`config.mk`:
```
export PLATFORM = ihp-sg13g2
export DESIGN_NAME = scroll_ctrl_flat
export DESIGN_NICKNAME = d
export VERILOG_FILES = /design/src/rtl/scroll_ctrl_if.sv /design/src/rtl/scroll_ctrl.sv /design/src/flat_wrapper.sv
export SDC_FILE = /design/constraint.sdc
export NUM_CORES = 1
export LEC_CHECK = 0
export BUFFER_PORTS_ARGS = -buffer_cell sg13g2_buf_2
export CAP_MARGIN = 20
export CORE_MARGIN = 20
export CORE_UTILIZATION = 33
export CTS_CLUSTER_SIZE = 5
export DETAILED_ROUTE_END_ITERATION = 10
export SETUP_SLACK_MARGIN = 0.05
export SLEW_MARGIN = 5
export SYNTH_ARGS = -nofsm -noshare
export SYNTH_HDL_FRONTEND = slang
export SYNTH_SLANG_ARGS = --single-unit
```
`constraint.sdc`:
```
create_clock -name clk -period 3.5 [get_ports clk]
set_input_delay 0 -clock clk [delete_from_list [all_inputs] [get_ports clk]]
set_output_delay 0 -clock clk [all_outputs]
set_load 0.01 [all_outputs]
```
`src/rtl/scroll_ctrl_if.sv`:
```
// Column-source handshake and column-shifter bus seen by scroll_ctrl.
// master = the sequencer, slave = the source/shifter side.
interface scroll_ctrl_if #(
  parameter int LEN_W = 8
);
  logic             col_req;
  logic [LEN_W-1:0] col_idx;
  logic [7:0]       col_data;
  logic             col_valid;
  logic [7:0]       ex;
  logic             sh_en;
  logic             sh_dir;
  logic [7:0]       sh_d;
  logic             upd;

  modport master (
    output col_req, col_idx, sh_en, sh_dir, sh_d, upd,
    input  col_data, col_valid, ex
  );

  modport slave (
    input  col_req, col_idx, sh_en, sh_dir, sh_d, upd,
    output col_data, col_valid, ex
  );
endinterface

```
`src/rtl/scroll_ctrl.sv`:
```
// Column-scroll sequencer for the 8x8 MAX7219 path: paces column shifts at a
// programmable rate, streaming bytes from a column source or rotating the ejected column.
module scroll_ctrl #(
  parameter int DIV_W = 24,
  parameter int LEN_W = 8
) (
  input  logic             clk,
  input  logic             rst,
  input  logic             start,
  input  logic             stop,
  input  logic             mode,
  input  logic             dir_in,
  input  logic [DIV_W-1:0] period,
  input  logic [LEN_W-1:0] msg_len,
  input  logic             loop,
  scroll_ctrl_if.master    bus,
  output logic             busy,
  output logic             done
);

  typedef enum logic [1:0] {IDLE, FETCH, WAIT, DONE} state_t;

  state_t           state, state_nxt;
  logic [DIV_W-1:0] cnt;
  logic [DIV_W-1:0] period_r;
  logic [LEN_W-1:0] idx;
  logic [LEN_W-1:0] len_r;
  logic [7:0]       data_r;
  logic             mode_r, dir_r, loop_r, upd_r;
  logic             abort, cnt_zero, last_col, step;

  // An abort (stop or reset) suppresses every pulse in its own cycle.
  assign abort    = stop | rst;
  assign cnt_zero = (cnt == '0);
  assign last_col = (idx == len_r - LEN_W'(1));
  assign step     = (state == WAIT) && cnt_zero && !abort;

  always_ff @(posedge clk) begin
    if (rst) state <= IDLE;
    else     state <= state_nxt;
  end

  always_comb begin
    state_nxt = state;
    if (stop) begin
      state_nxt = IDLE;
    end else begin
      case (state)
        IDLE:    if (start) state_nxt = mode ? WAIT : ((msg_len == '0) ? DONE : FETCH);
        FETCH:   if (bus.col_valid) state_nxt = WAIT;
        WAIT:    if (cnt_zero && !mode_r) state_nxt = (last_col && !loop_r) ? DONE : FETCH;
        DONE:    state_nxt = IDLE;
        default: state_nxt = IDLE;
      endcase
    end
  end

  // The step counter keeps running during a fetch so source latency overlaps the period.
  always_ff @(posedge clk) begin
    if (rst) begin
      cnt      <= '0;
      period_r <= '0;
      idx      <= '0;
      len_r    <= '0;
      data_r   <= '0;
      mode_r   <= 1'b0;
      dir_r    <= 1'b0;
      loop_r   <= 1'b0;
      upd_r    <= 1'b0;
    end else begin
      upd_r <= step;
      if (!stop) begin
        case (state)
          IDLE: begin
            if (start) begin
              mode_r   <= mode;
              dir_r    <= dir_in;
              period_r <= period;
              len_r    <= msg_len;
              loop_r   <= loop;
              cnt      <= period;
              idx      <= '0;
            end
          end
          FETCH: begin
            if (!cnt_zero) cnt <= cnt - DIV_W'(1);
            if (bus.col_valid) data_r <= bus.col_data;
          end
          WAIT: begin
            if (!cnt_zero) begin
              cnt <= cnt - DIV_W'(1);
            end else begin
              cnt <= period_r;
              if (!mode_r) begin
                if (!last_col)   idx <= idx + LEN_W'(1);
                else if (loop_r) idx <= '0;
              end
            end
          end
          default: ;
        endcase
      end
    end
  end

  always_comb begin
    bus.col_req = (state == FETCH) && !abort;
    bus.col_idx = idx;
    bus.sh_en   = step;
    bus.sh_dir  = dir_r;
    bus.sh_d    = mode_r ? bus.ex : data_r;
    bus.upd     = upd_r;
    busy        = (state == FETCH) || (state == WAIT);
    done        = (state == DONE) && !abort;
  end

endmodule

```
`src/flat_wrapper.sv`:
```
// flat-port wrapper written by rule: the top's interface ports become plain ports
module scroll_ctrl_flat 
#(
  parameter int DIV_W = 24,
  parameter int LEN_W = 8
)
  (clk, rst, start, stop, mode, dir_in, period, msg_len, loop, busy, done, bus_col_req, bus_col_idx, bus_sh_en, bus_sh_dir, bus_sh_d, bus_upd, bus_col_data, bus_col_valid, bus_ex);
  scroll_ctrl_if #(.LEN_W(LEN_W)) bus_i ();
  input  logic clk;
  input  logic rst;
  input  logic start;
  input  logic stop;
  input  logic mode;
  input  logic dir_in;
  input  logic [DIV_W-1:0] period;
  input  logic [LEN_W-1:0] msg_len;
  input  logic loop;
  output logic busy;
  output logic done;
  output wire logic [$bits(bus_i.col_req)-1:0] bus_col_req;
  output wire logic [$bits(bus_i.col_idx)-1:0] bus_col_idx;
  output wire logic [$bits(bus_i.sh_en)-1:0] bus_sh_en;
  output wire logic [$bits(bus_i.sh_dir)-1:0] bus_sh_dir;
  output wire logic [$bits(bus_i.sh_d)-1:0] bus_sh_d;
  output wire logic [$bits(bus_i.upd)-1:0] bus_upd;
  input wire logic [$bits(bus_i.col_data)-1:0] bus_col_data;
  input wire logic [$bits(bus_i.col_valid)-1:0] bus_col_valid;
  input wire logic [$bits(bus_i.ex)-1:0] bus_ex;
  assign bus_col_req = bus_i.col_req;
  assign bus_col_idx = bus_i.col_idx;
  assign bus_sh_en = bus_i.sh_en;
  assign bus_sh_dir = bus_i.sh_dir;
  assign bus_sh_d = bus_i.sh_d;
  assign bus_upd = bus_i.upd;
  assign bus_i.col_data = bus_col_data;
  assign bus_i.col_valid = bus_col_valid;
  assign bus_i.ex = bus_ex;
  scroll_ctrl #(.DIV_W(DIV_W), .LEN_W(LEN_W)) u_core (.clk(clk), .rst(rst), .start(start), .stop(stop), .mode(mode), .dir_in(dir_in), .period(period), .msg_len(msg_len), .loop(loop), .bus(bus_i), .busy(busy), .done(done));
endmodule
```
-- After elaboration in Yosys (flattened, before gate mapping)
Index checks and enable logic that the tools add are counted.
- reduce and logical (&&, ||, !) cells: 21
- equal/unequal tests: 11
- bitwise operators: 2
- $add $sub $neg: 3
- multiplexer cells: 18
- operator list (cell ; count):
    24-bit 2-to-1 mux ; 3
    24-bit one-hot mux with 3 select lines ; 1
    8-bit 2-to-1 mux ; 6
    24-bit zero test ; 1
    24-bit by 1-bit subtractor with 24-bit output, second input constant ; 1
    8-bit one-hot mux with 2 select lines ; 1
    2-bit 2-to-1 mux ; 6
    2-bit inequality test, second input constant ; 5
    3-bit AND reduction ; 3
    8-bit by 1-bit adder with 8-bit output, second input constant ; 1
    8-bit == test ; 1
    8-bit zero test ; 1
    2-bit one-hot mux with 4 select lines ; 1
    8-bit by 1-bit subtractor with 8-bit output, second input constant ; 1
    1-bit logical AND ; 6
    6-bit AND reduction ; 1
    2-bit == test, second input constant ; 2
    4-bit AND reduction ; 1
    1-bit zero test ; 3
    3-bit by 2-bit inequality test with 1-bit output, second input constant ; 1
    3-bit nonzero test ; 1
    2-bit by 1-bit == test with 1-bit output, second input constant ; 1
    2-bit zero test ; 1
    2-bit by 1-bit inequality test with 1-bit output, second input constant ; 1
    5 further kinds ; 5
- register bits after elaboration: 78
- word-level logic and storage cells: 65
- input bits: 56

-- Longest topological paths before layout
Gate-level depths: netlist (run 1).
- word-level depth: 6
- depth in mapped cells: 11
- depth with buffers taken out: 7

-- Worst setup path after synthesis (run 1)
Ideal clock, no wire load.
- path kind: register to register
- start point: reg u_core.cnt[1]
- end point: reg u_core.cnt[3]
- period minus slack after synthesis: 1.444 ns
- slack: 2.056 ns
- cell stages (with the launch flop): 11
- data required time: 3.374 ns
- data arrival time: 1.318 ns
- path through: dfrbpq_1 -> nor4_2 -> nand4_1 -> buf_4 -> or2_1 -> buf_4 -> a21oi_2 -> buf_8 -> a21oi_1 -> o21ai_1 -> a21oi_1
- word-level cells in the longest chain between the ends: 3
- RTL lines (item ; line ; source):
    from (decl) ; scroll_ctrl.sv:24 ; logic [DIV_W-1:0] cnt;
    from (signal assigned) ; scroll_ctrl.sv:81 ; cnt <= period;
    from (signal assigned) ; scroll_ctrl.sv:86 ; if (!cnt_zero) cnt <= cnt - DIV_W'(1);
    from (signal assigned) ; scroll_ctrl.sv:91 ; cnt <= cnt - DIV_W'(1);
    24-bit by 1-bit subtractor with 24-bit output / 24-bit zero test (equally long branches) ; scroll_ctrl.sv:86, scroll_ctrl.sv:91, scroll_ctrl.sv:34 ;
    24-bit 2-to-1 mux (tied with other cells) ; scroll_ctrl.sv:90 ; if (!cnt_zero) begin
    24-bit one-hot mux with 3 select lines / 4-bit AND reduction (equally long branches) ; -- ;
Parallel ways exist; a longest one is shown, timed or not. The select of a mux whose other input is x is not followed.
A chain may end at the register's enable or synchronous reset.

-- Worst setup path in the final report (run 1)
- start point: reg u_core.cnt[1]
- end point: reg u_core.cnt[18]
Same word-level chain as after synthesis.

==> metrics.md, run 1 <==
| Metric | Value |
|---|---|
| Status | `finished, violations left` |
| Failing checks | `max-fanout violations` |
| Starting Density | `between 30% and 40%` |
| Setup bufs post-CTS | `0` |
| Yosys warns | `1` |
| Seq/Total Area, Yosys | `around two fifths` |
| Std-Cell Rows | `43` |
| Num Clock Sinks | `between 70 and 80` |
| Worst-path fanout max | `8` |
| Critical path's slowest cell | `nand4_1` |
| Antenna-violating nets left | `0` |
| Crit-path cells | `nor4_2 -> nand4_1 -> o21ai_1 -> a21oi_2 -> buf_1 -> buf_1 -> o21ai_1 -> nand3b_1 -> o21ai_1` |
| Area growth from synthesis to layout | `29.8%` |
| Vias in the first global route | `5294` |
| DR WL/cell | `25.2 um` |
| Synth cell types | `34` |
| Die width | `about 210 um` |
| # IOs | `78` |
| Total wire length | `approximately 22000 um` |
| DRC | `0` |
| Maxcap violations | `0` |
| Vert. Die Dim | `just over 200 um` |
| CTS root buffer | `buf_8` |
| Setup-failing EPs final | `0` |
| Clock power share | `37.9%` |
| Synth Register Bits | `78` |
| CP dominant cell by count | `o21ai_1` |
| Type of the worst min-delay path | `input port to register` |
| Critical path arrival | `~2.3 ns` |
| Global-route wire length before repair | `about 34000 um` |
| Overall Global Routing Usage | `roughly 7.0%` |
| Worst-Skew Late Latency | `0.30 ns` |
| Clock Skew | `0.00876 ns` |
| Pre-Repair DR Iteration Count | `4` |
| Lkg Pwr | `1.01 uW` |
| Pre-CTS setup slack | `around 1.4 ns` |
| Vias | `between 5000 and 6000` |
| Max-fanout violation count | `1` |
| Worst Setup Start Kind | `register` |
| Inserted Diodes | `0` |
| Element type at the critical path end | `register` |
| CTS Buf Count | `17` |
| Fraction of layout cells with a size suffix above 1 | `11.4%` |
| Initial antenna violation count | `0` |
| Post-Syn Instances | `657` |
| Pint | `around 2100 uW` |
| Crit path launch | `u_core.cnt[1]` |
| Power share of the sequential group | `between 40% and 50%` |
| Setup CP Type | `register to register` |
| Number of fill cells | `1686` |
| Post-DP HPWL | `17000 um` |
| Power per cell area | `approximately 220 nW/um^2` |
| Min Tclk post-route | `around 2.2 ns` |
| Clock transition at path regs | `roughly 0.030 ns` |
| Setup ws final | `1.35 ns` |
| Core footprint | `27000 sq um` |
| Post-synthesis cell area | `a little over 9000 sq um` |
| Crit path largest cell delay | `about 0.48 ns` |
| Final Hold Fails | `0` |
| Register Area | `approximately 3800 sq um` |
| Final Slew Violations | `0` |
| CTS tree | `built` |
| GRT overflow | `0` |
| Setup TNS Final | `0 ns` |
| Worst reg2reg startpoint | `u_core.cnt[1]` |
| VDD IR max | `between 3 and 4 mV` |
| Largest net degree at the start of global routing | `17` |
| RSZ-0062 raised after global routing | `false` |
| IO Port Bufs | `a little under 80` |
| Comb power frac | `12.9%` |
| Switching power | `between 500 and 600 uW` |
| Routability cong. | `between 0.4 and 0.5` |
| Required @ worst endpoint | `~3.7 ns` |
| Syn_area_per_cell | `approximately 14 sq um` |
| Worst-Margin Slew | `around 0.64 ns` |
| Area of the multi-input gates | `4790 sq um` |
| Main synth FF type | `dfrbpq_1` |
| Max frequency | `0.464 GHz` |
| Hold_sp | `msg_len[4]` |
| Well Taps | `0` |
| 1st-iter DRT viols | `210` |
| Clk buf depth | `2` |
| Slew Limit Headroom | `about three quarters` |
| Nets | `932` |
| Sw Ratio | `about 20%` |
| Final period utilization | `61.6%` |
| Depth of the CTS H-tree | `4` |
| Vias/cell | `5.84` |
| Die area | `42500 sq um` |
## power by group through the flow
stage	Clock [uW]	Sequential (uW)	Combinational, uW
after floorplan	0	1280	216
after global placement	0	1290	296
after detailed placement	0	1290	297
after CTS	1010	1280	331
after global routing	1040	1280	370
final	985	1280	335
## cell usage in the layout (no fill, tap or decap), drive strengths merged, types with 18 or more instances in the layout
cell type / n
a22oi: 24
nand2: 121
nor2: 56
dlygate4sd3: 47
nand3: 18
dfrbpq: 78
nor3: 18
mux2: 20
o21ai: 72
a21oi: 82
tiehi: 78
buf: 144
## path summary, 6_finish.rpt
check	to	slack, ns	cells after the start
hold reg to reg	u_core.data_r[5]	0.30	2
hold / removal	u_core.state[1]	0.15	6
setup reg to reg	u_core.cnt[18]	1.35	9
setup / recovery	u_core.cnt[18]	1.35	9
## repair_timing
action / CTS / global route
hold buffers: 46 / 1
resized for setup: 0 / 0
endpoints found under the hold margin: 49 / 1
## cell type report
type / instances / share of cell area (%)
multi-input cells: 513 / 40.4
flip-flops and latches: 78 / 32.3
repair buffers: 174 / 15.4
clock buffers: 17 / 6.33
tie cells: 78 / 4.78
inverters: 14 / 0.644
clock inverters: 2 / 0.0920
## cell usage after synthesis (5+ instances only)
cell,instances,area [sq um]
a21o_1,8,102
a21oi_1,80,726
a221oi_1,7,102
a22oi_1,24,260
and2_1,7,63.5
buf_1,40,290
buf_2,5,45.4
buf_4,5,72.6
dfrbpq_1,78,3820
inv_1,14,76.2
mux2_1,20,363
nand2_1,120,871
nand2b_1,13,118
nand3_1,18,163
nand3b_1,9,114
nor2_1,55,399
nor2b_1,17,154
nor3_1,18,163
nor4_1,13,142
o21ai_1,72,653
or2_1,10,90.7
## flip-flops by register name, indices dropped and copies added, names as in the netlist
signal	cells
u_core.state	2
u_core.period_r	24
u_core.len_r	8
u_core.data_r	8
u_core.cnt	24
u_core.bus.col_idx	8
u_core.bus.sh_dir	1
u_core.bus.upd	1
u_core.loop_r	1
u_core.mode_r	1
## cells by family (layout without fill, tap and decap cells)
| logic type | after synthesis | count (layout) | synth area share, % |
|---|---|---|---|
| AOI/OAI and AO/OA | 193 | 193 | 20.5 |
| xor gates and xnor gates | 4 | 4 | 0.636 |
| and+or+nand+nor | 296 | 296 | 27.3 |
| muxes | 20 | 20 | 3.98 |
| buffers and inverters | 65 | 207 | 5.57 |
| other | 1 | 78 | 0.0796 |
| DFF | 78 | 78 | 41.9 |
## per-layer routing
metal | wire length [um] | up-vias | GRT usage [%]
Metal1 | - | 2709 | -
Metal2 | 11000 | 2295 | 16.6
Metal3 | 10300 | 105 | 12.0
Metal4 | 796 | 3 | 0.0422
Metal5 | 31 | - | 0
## worst max-delay path: cells and delay by family, from the launching register on
| family | cells | cell delay, ns |
|---|---|---|
| compound gates | 4 | 0.59 |
| buf+inv | 2 | 0.33 |
| flops | 1 | 0.21 |
| simple gates | 3 | 0.89 |
## stage by stage
stage	power [uW]	cell area (sq um)	hold WS (ns)	cells	utilization (%)
floorplan	1500	9680	0.0954	734	-
global placement	1580	10300	0.174	810	38.2
detailed placement	1590	10300	0.177	810	38.2
CTS	2610	11800	0.0199	875	43.8
global route	2690	11800	0.157	876	43.9
finish	2600	11800	0.152	876	43.9
Note: power is estimated with default switching activity, not from simulation.
==> run 2: changes to the inputs <==
==> constraint.sdc (replaced) <==
create_clock -name clk -period 1.75 [get_ports clk]
set_input_delay 0 -clock clk [delete_from_list [all_inputs] [get_ports clk]]
set_output_delay 0 -clock clk [all_outputs]
set_load 0.01 [all_outputs]
==> run 2 against run 1 <==
The run still ends with max-fanout violations unresolved. Non-clock buffer count increased by 28. Wire length increased by 1.3%. Clock power grew 100%. Clock skew grew 0.0018 ns. Critical path type unchanged.
==> metrics.md, run 2 (synthesis gave the netlist of run 1 again) <==
| Metric | Value |
|---|---|
| Routability cong. | `between 0.4 and 0.5` |
| Critical path arrival | `between 1.5 and 2 ns` |
| Lkg Pwr | `0.989 uW` |
| Slew Limit Headroom | `around 86%` |
| Num Clock Sinks | `78` |
| Vias | `roughly 5300` |
| Worst reg2reg startpoint | `u_core.state[1]` |
| Min Tclk post-route | `1.58 ns` |
| Area growth from synthesis to layout | `32.6%` |
| Initial antenna violation count | `0` |
| # IOs | `78` |
| Setup CP Type | `register to register` |
| Status | `finished, violations left` |
| DRC | `0` |
| Core footprint | `roughly 27000 sq um` |
| Delay-heaviest family, CP | `buffers and inverters` |
| Crit-path cells | `inv_1 -> buf_1 -> buf_1 -> nand3_1 -> buf_2 -> buf_2 -> nand2_1 -> a21oi_1` |
| RR Endpoint | `u_core.len_r[7]` |
| CTS tree | `built` |
| Worst setup path endpoint | `u_core.len_r[7]` |
| Global-route wire length before repair | `between 30000 and 40000 um` |
| Required @ worst endpoint | `roughly 1.9 ns` |
| Clk buf depth | `2` |
| Hold WS | `0.0633 ns` |
| Final period utilization | `about nine tenths` |
| Max frequency | `approximately 0.63 GHz` |
| GRT overflow | `0` |
| Fraction of layout cells with a size suffix above 1 | `between 10% and 20%` |
| Depth of the CTS H-tree | `4` |
| Top Registers | `u_core.cnt (24), u_core.period_r (24)` |
| Type of the worst min-delay path | `input port to register` |
| IO Port Bufs | `a little under 80` |
| Post-DP HPWL | `17400 um` |
| Crit path largest cell delay | `0.33 ns` |
| Worst Setup Start Kind | `register` |
| Inserted Diodes | `0` |
| Die area | `around 43000 sq um` |
| Total wire length | `approximately 22000 um` |
| Vias in the first global route | `between 5000 and 6000` |
| Non-filler cells, final | `about 900` |
| DR WL/cell | `24.7 um` |
| Most frequent cells in the layout | `120 x nand2_1, 88 x buf_2, 80 x a21oi_1` |
| Critical path's slowest cell | `nand3_1` |
| Levels on crit path | `8` |
| Clock transition at path regs | `0.03 ns` |
| Vert. Die Dim | `roughly 210 um` |
| Final Hold Fails | `0` |
| Setup TNS Final | `0 ns` |
| RSZ-0062 raised after global routing | `true` |
| Setup-failing EPs final | `0` |
| Reg2Reg Depth | `8` |
| Power per cell area | `around 430 nW/um^2` |
| Element type at the critical path end | `register` |
| CTS Buf Count | `17` |
| VDD IR max | `roughly 7 mV` |
| Clock Skew | `roughly 0.011 ns` |
| Number of fill cells | `about 1700` |
| Bufs and invs on worst path | `5` |
| Std-Cell Rows | `between 40 and 50` |
| CTS root buffer | `buf_8` |
| Worst-path fanout max | `8` |
| Failing checks | `max-fanout violations` |
| Pre-Repair DR Iteration Count | `4` |
| Max-fanout violation count | `1` |
| Final Slew Violations | `0` |
| Antenna-violating nets left | `0` |
| Overall Global Routing Usage | `~7%` |
| Largest net degree at the start of global routing | `17` |
| Worst-Margin Slew | `about 0.36 ns` |
| 1st-iter DRT viols | `between 150 and 200` |
| Reg2reg setup slack | `approximately 0.17 ns` |
| Starting Density | `between 30% and 40%` |
| Worst-Skew Late Latency | `0.30 ns` |
| Well Taps | `0` |
| Most common cell after layout, fill and taps aside | `nand2_1` |
| Nets | `960` |
| Crit path launch | `u_core.state[1]` |
| Vias/cell | `5.83` |
| Placed Cells | `roughly 840` |
| Die width | `about 210 um` |
| Maxcap violations | `0` |
## run 2: cell types whose count changed in the layout (fill, tap and decap cells not counted), sizes merged
cell | previous run | this run
dlygate4sd3 | 47 | 45
buf | 144 | 174
## run 2: worst min path at each step
stage	slack [ns]	cells after the start	start	end
after CTS	0.04	4	start	u_core.state[0]
after global routing	0.04	4	start	u_core.state[0]
after detailed placement	0.18	3	bus_col_data[5]	u_core.data_r[5]
final	0.06	4	start	u_core.state[0]
after global placement	0.17	3	bus_col_data[4]	u_core.data_r[4]
after floorplan	0.1	1	bus_ex[0]	bus_sh_d[0]
## run 2: report_power, final
group / internal (uW) / switching (uW)
Combinational: 309 / 397
Clock: 1370 / 601
Sequential: 2510 / 45.1
Total: 4190 / 1040
## run 2: layer usage
metal / vias to the layer above / track usage, % / wire (um)
Metal1: 2764 / - / -
Metal2: 2368 / 17.1 / 11400
Metal3: 138 / 11.5 / 10300
Metal4: 4 / 0 / 689
Metal5: - / 0 / 14
## run 2: area by class of cell
class	count	area [sq um]	area share, %
clock buffers	17	749	6.19
repair buffers	202	2060	17.0
flip-flops and latches	78	3820	31.6
clock inverters	2	10.9	0.0900
multi-input cells	513	4820	39.8
inverters	14	76.2	0.630
tie cells	78	566	4.68
## run 2: worst register-to-register path: cells and delay by family, from the launching register on
family / cells / stage delay, ns
AND/OR/NAND/NOR: 2 / 0.38
buffers and inverters: 5 / 0.78
AO/OA/AOI/OAI: 1 / 0.06
flip-flops: 1 / 0.24
## run 2: per-stage QoR
| stage | worst slack [ns] | utilization (%) | total power [uW] | instance area (sq um) |
|---|---|---|---|---|
| final | 0.167 | 44.8 | 5240 | 12100 |
| after global placement | 0.0771 | 39.0 | 3190 | 10500 |
| after floorplan | 0.306 | - | 2990 | 9680 |
| after global routing | 0.0410 | 44.8 | 5420 | 12100 |
| after CTS | 0.0592 | 44.6 | 5260 | 12100 |
| after detailed placement | 0.0516 | 39.0 | 3200 | 10500 |
## run 2: timing repair
action | CTS | global route
gates cloned | 0 | 0
resized for setup | 1 | 5
pin swaps | 1 | 6
hold endpoints to repair | 50 | 0
hold buffers | 45 | 0
endpoints found under the setup margin | 3 | 21
setup buffers | 1 | 3
==> run 3: changes to the inputs <==
--- a/config.mk
+++ b/config.mk
@@ -11,6 +11,7 @@
 export CORE_UTILIZATION = 33
 export CTS_CLUSTER_SIZE = 5
 export DETAILED_ROUTE_END_ITERATION = 10
+export HOLD_SLACK_MARGIN = 0.08
 export SETUP_SLACK_MARGIN = 0.05
 export SLEW_MARGIN = 5
 export SYNTH_ARGS = -nofsm -noshare
==> run 3 against run 2 <==
The flow still finishes with violations (max-fanout violations). Worst hold slack better by 0.15 ns. Cell count is 0.22% higher. Non-clock buffer count is 2 higher. Sequential share of layout area is 0.085 points lower.
==> metrics.md, run 3 (synthesis gave the netlist of run 1 again) <==
| Metric | Value |
|---|---|
| IO Port Bufs | `between 70 and 80` |
| Depth of the CTS H-tree | `4` |
| Antenna-violating nets left | `0` |
| Critical path arrival | `approximately 1.8 ns` |
| DRC | `0` |
| Setup-failing EPs final | `0` |
| Most frequent cells in the layout | `120 x nand2_1, 88 x buf_2, 80 x a21oi_1` |
| Vert. Die Dim | `206 um` |
| Num Clock Sinks | `78` |
| Global-route wire length before repair | `34000 um` |
| RR Endpoint | `u_core.len_r[7]` |
| Starting Density | `~34%` |
| Delay-heaviest family, CP | `buffers and inverters` |
| Crit path largest cell delay | `around 0.33 ns` |
| # IOs | `78` |
| Required @ worst endpoint | `approximately 1.9 ns` |
| Inserted Diodes | `0` |
| Crit-path cells | `inv_1 -> buf_1 -> buf_1 -> nand3_1 -> buf_2 -> buf_2 -> nand2_1 -> a21oi_1` |
| Vias | `about 5300` |
| Most common cell after layout, fill and taps aside | `nand2_1` |
| Total wire length | `roughly 22000 um` |
| Maxcap violations | `0` |
| CTS Buf Count | `17` |
| 1st-iter DRT viols | `~170` |
| Power share of the sequential group | `48.8%` |
| Min Tclk post-route | `about 1.6 ns` |
| Clock power share | `between 30% and 40%` |
| CTS root buffer | `buf_8` |
| Overall Global Routing Usage | `under 10%` |
| Type of the worst min-delay path | `input port to output port` |
| Setup CP Type | `register to register` |
| Post-DP HPWL | `roughly 17000 um` |
| Routability cong. | `around 0.49` |
| Vias/cell | `a little under 6` |
| Final Util | `between 40% and 50%` |
| VDD IR max | `about 7.0 mV` |
| Setup TNS Final | `0 ns` |
| Worst setup path endpoint | `u_core.len_r[7]` |
| Hold WS | `approximately 0.21 ns` |
| Final Power | `approximately 5200 uW` |
| Final period utilization | `about nine tenths` |
| Die area | `between 40000 and 50000 sq um` |
| Element type at the critical path end | `register` |
| Slew Limit Headroom | `a little under nine tenths` |
| Die width | `around 210 um` |
| Vias in the first global route | `around 5300` |
| CTS tree | `built` |
| Core footprint | `27000 sq um` |
| Worst-Skew Late Latency | `roughly 0.30 ns` |
| Setup ws final | `roughly 0.16 ns` |
| Max frequency | `approximately 0.63 GHz` |
| Levels on crit path | `8` |
| Area growth from synthesis to layout | `33.0%` |
| Final Slew Violations | `0` |
| Fraction of layout cells with a size suffix above 1 | `between 10% and 20%` |
| Final Hold Fails | `0` |
| Switching power | `between 1000 and 1500 uW` |
| Max-fanout violation count | `1` |
| Comb power frac | `between 10% and 20%` |
| Well Taps | `0` |
| Top Registers | `u_core.cnt (24), u_core.period_r (24)` |
| Clock Skew | `0.0100 ns` |
| Worst Setup Start Kind | `register` |
| Status | `finished, violations left` |
| Pre-Repair DR Iteration Count | `4` |
| Std-Cell Rows | `between 40 and 50` |
| Clk buf depth | `2` |
| DR WL/cell | `approximately 25 um` |
| Critical path's slowest cell | `nand3_1` |
| Largest net degree at the start of global routing | `17` |
| Power per cell area | `between 400 and 500 nW/um^2` |
| Worst reg2reg startpoint | `u_core.state[1]` |
| Nets | `around 960` |
| Pint | `between 4000 and 5000 uW` |
| Reg2Reg Depth | `8` |
| Failing checks | `max-fanout violations` |
| Sw Ratio | `between 10% and 20%` |
| Clock transition at path regs | `around 0.03 ns` |
| Worst-Margin Slew | `0.366 ns` |
| GRT overflow | `0` |
| Bufs and invs on worst path | `5` |
| Crit path launch | `u_core.state[1]` |
| Reg2reg setup slack | `~0.16 ns` |
| Lkg Pwr | `about 0.99 uW` |
| RSZ-0062 raised after global routing | `true` |
| Pre-CTS setup slack | `roughly 0.052 ns` |
| Initial antenna violation count | `0` |
| Worst-path fanout max | `8` |
-- run 3: cell types whose count changed in the layout (fill, tap and decap cells not counted) --
cell,before,now
dlygate4sd3_1,45,47
-- run 3: what timing repair did --
action                                  in CTS  in global routing
pin swaps                                    1                  6
hold endpoints to repair                    69                  0
gates resized for setup                      1                  5
hold buffers                                47                  0
setup buffers                                1                  3
endpoints found under the setup margin       3                 21
-- run 3: worst min-delay path by stage --
| stage | start | endpoint | slack [ns] | cells after the start |
|---|---|---|---|---|
| after floorplan | bus_ex[0] | bus_sh_d[0] | 0.1 | 1 |
| after global placement | bus_col_data[4] | u_core.data_r[4] | 0.17 | 3 |
| after detailed placement | bus_col_data[5] | u_core.data_r[5] | 0.18 | 3 |
| after CTS | bus_ex[4] | bus_sh_d[4] | 0.21 | 3 |
| after global routing | bus_ex[7] | bus_sh_d[7] | 0.22 | 3 |
| final | bus_ex[6] | bus_sh_d[6] | 0.21 | 3 |
-- run 3: layout make-up --
class                      instances  area, sq um
tie                               78          566
sequential                        78         3820
timing repair buffer             204         2090
clock inverter                     2         10.9
inverter                          14         76.2
fill                            1680        14900
clock buffer                      17          749
multi-input combinational        513         4820
-- run 3: power by group through the flow --
stage | combinational [uW] | clock (uW) | sequential, uW
final | 710 | 1970 | 2560
after global routing | 777 | 2080 | 2560
after CTS | 694 | 2010 | 2560
after detailed placement | 622 | 0 | 2580
after global placement | 615 | 0 | 2580
after floorplan | 432 | 0 | 2560
-- run 3: worst reg2reg max path, stage by stage, from the launching register on --
cell,delay (ns)
dfrbpq_1,0.24
inv_1,0.07
buf_1,0.14
buf_1,0.22
nand3_1,0.33
buf_2,0.21
buf_2,0.14
nand2_1,0.05
a21oi_1,0.06
-- run 3: through the flow --
stage	instances	cell area (sq um)
floorplan	734	9680
global placement	836	10500
detailed placement	836	10500
CTS	903	12100
global route	906	12100
finish	906	12100
-- run 3: per-layer routing --
layer,global-route usage [%],share of wire [%],wire length [um],vias up
Metal2,17.1,52,11500,2381
Metal5,0,0.036,8,-
Metal4,0,2.6,573,2
Metal3,11.5,46,10300,116
Metal1,-,-,-,2767
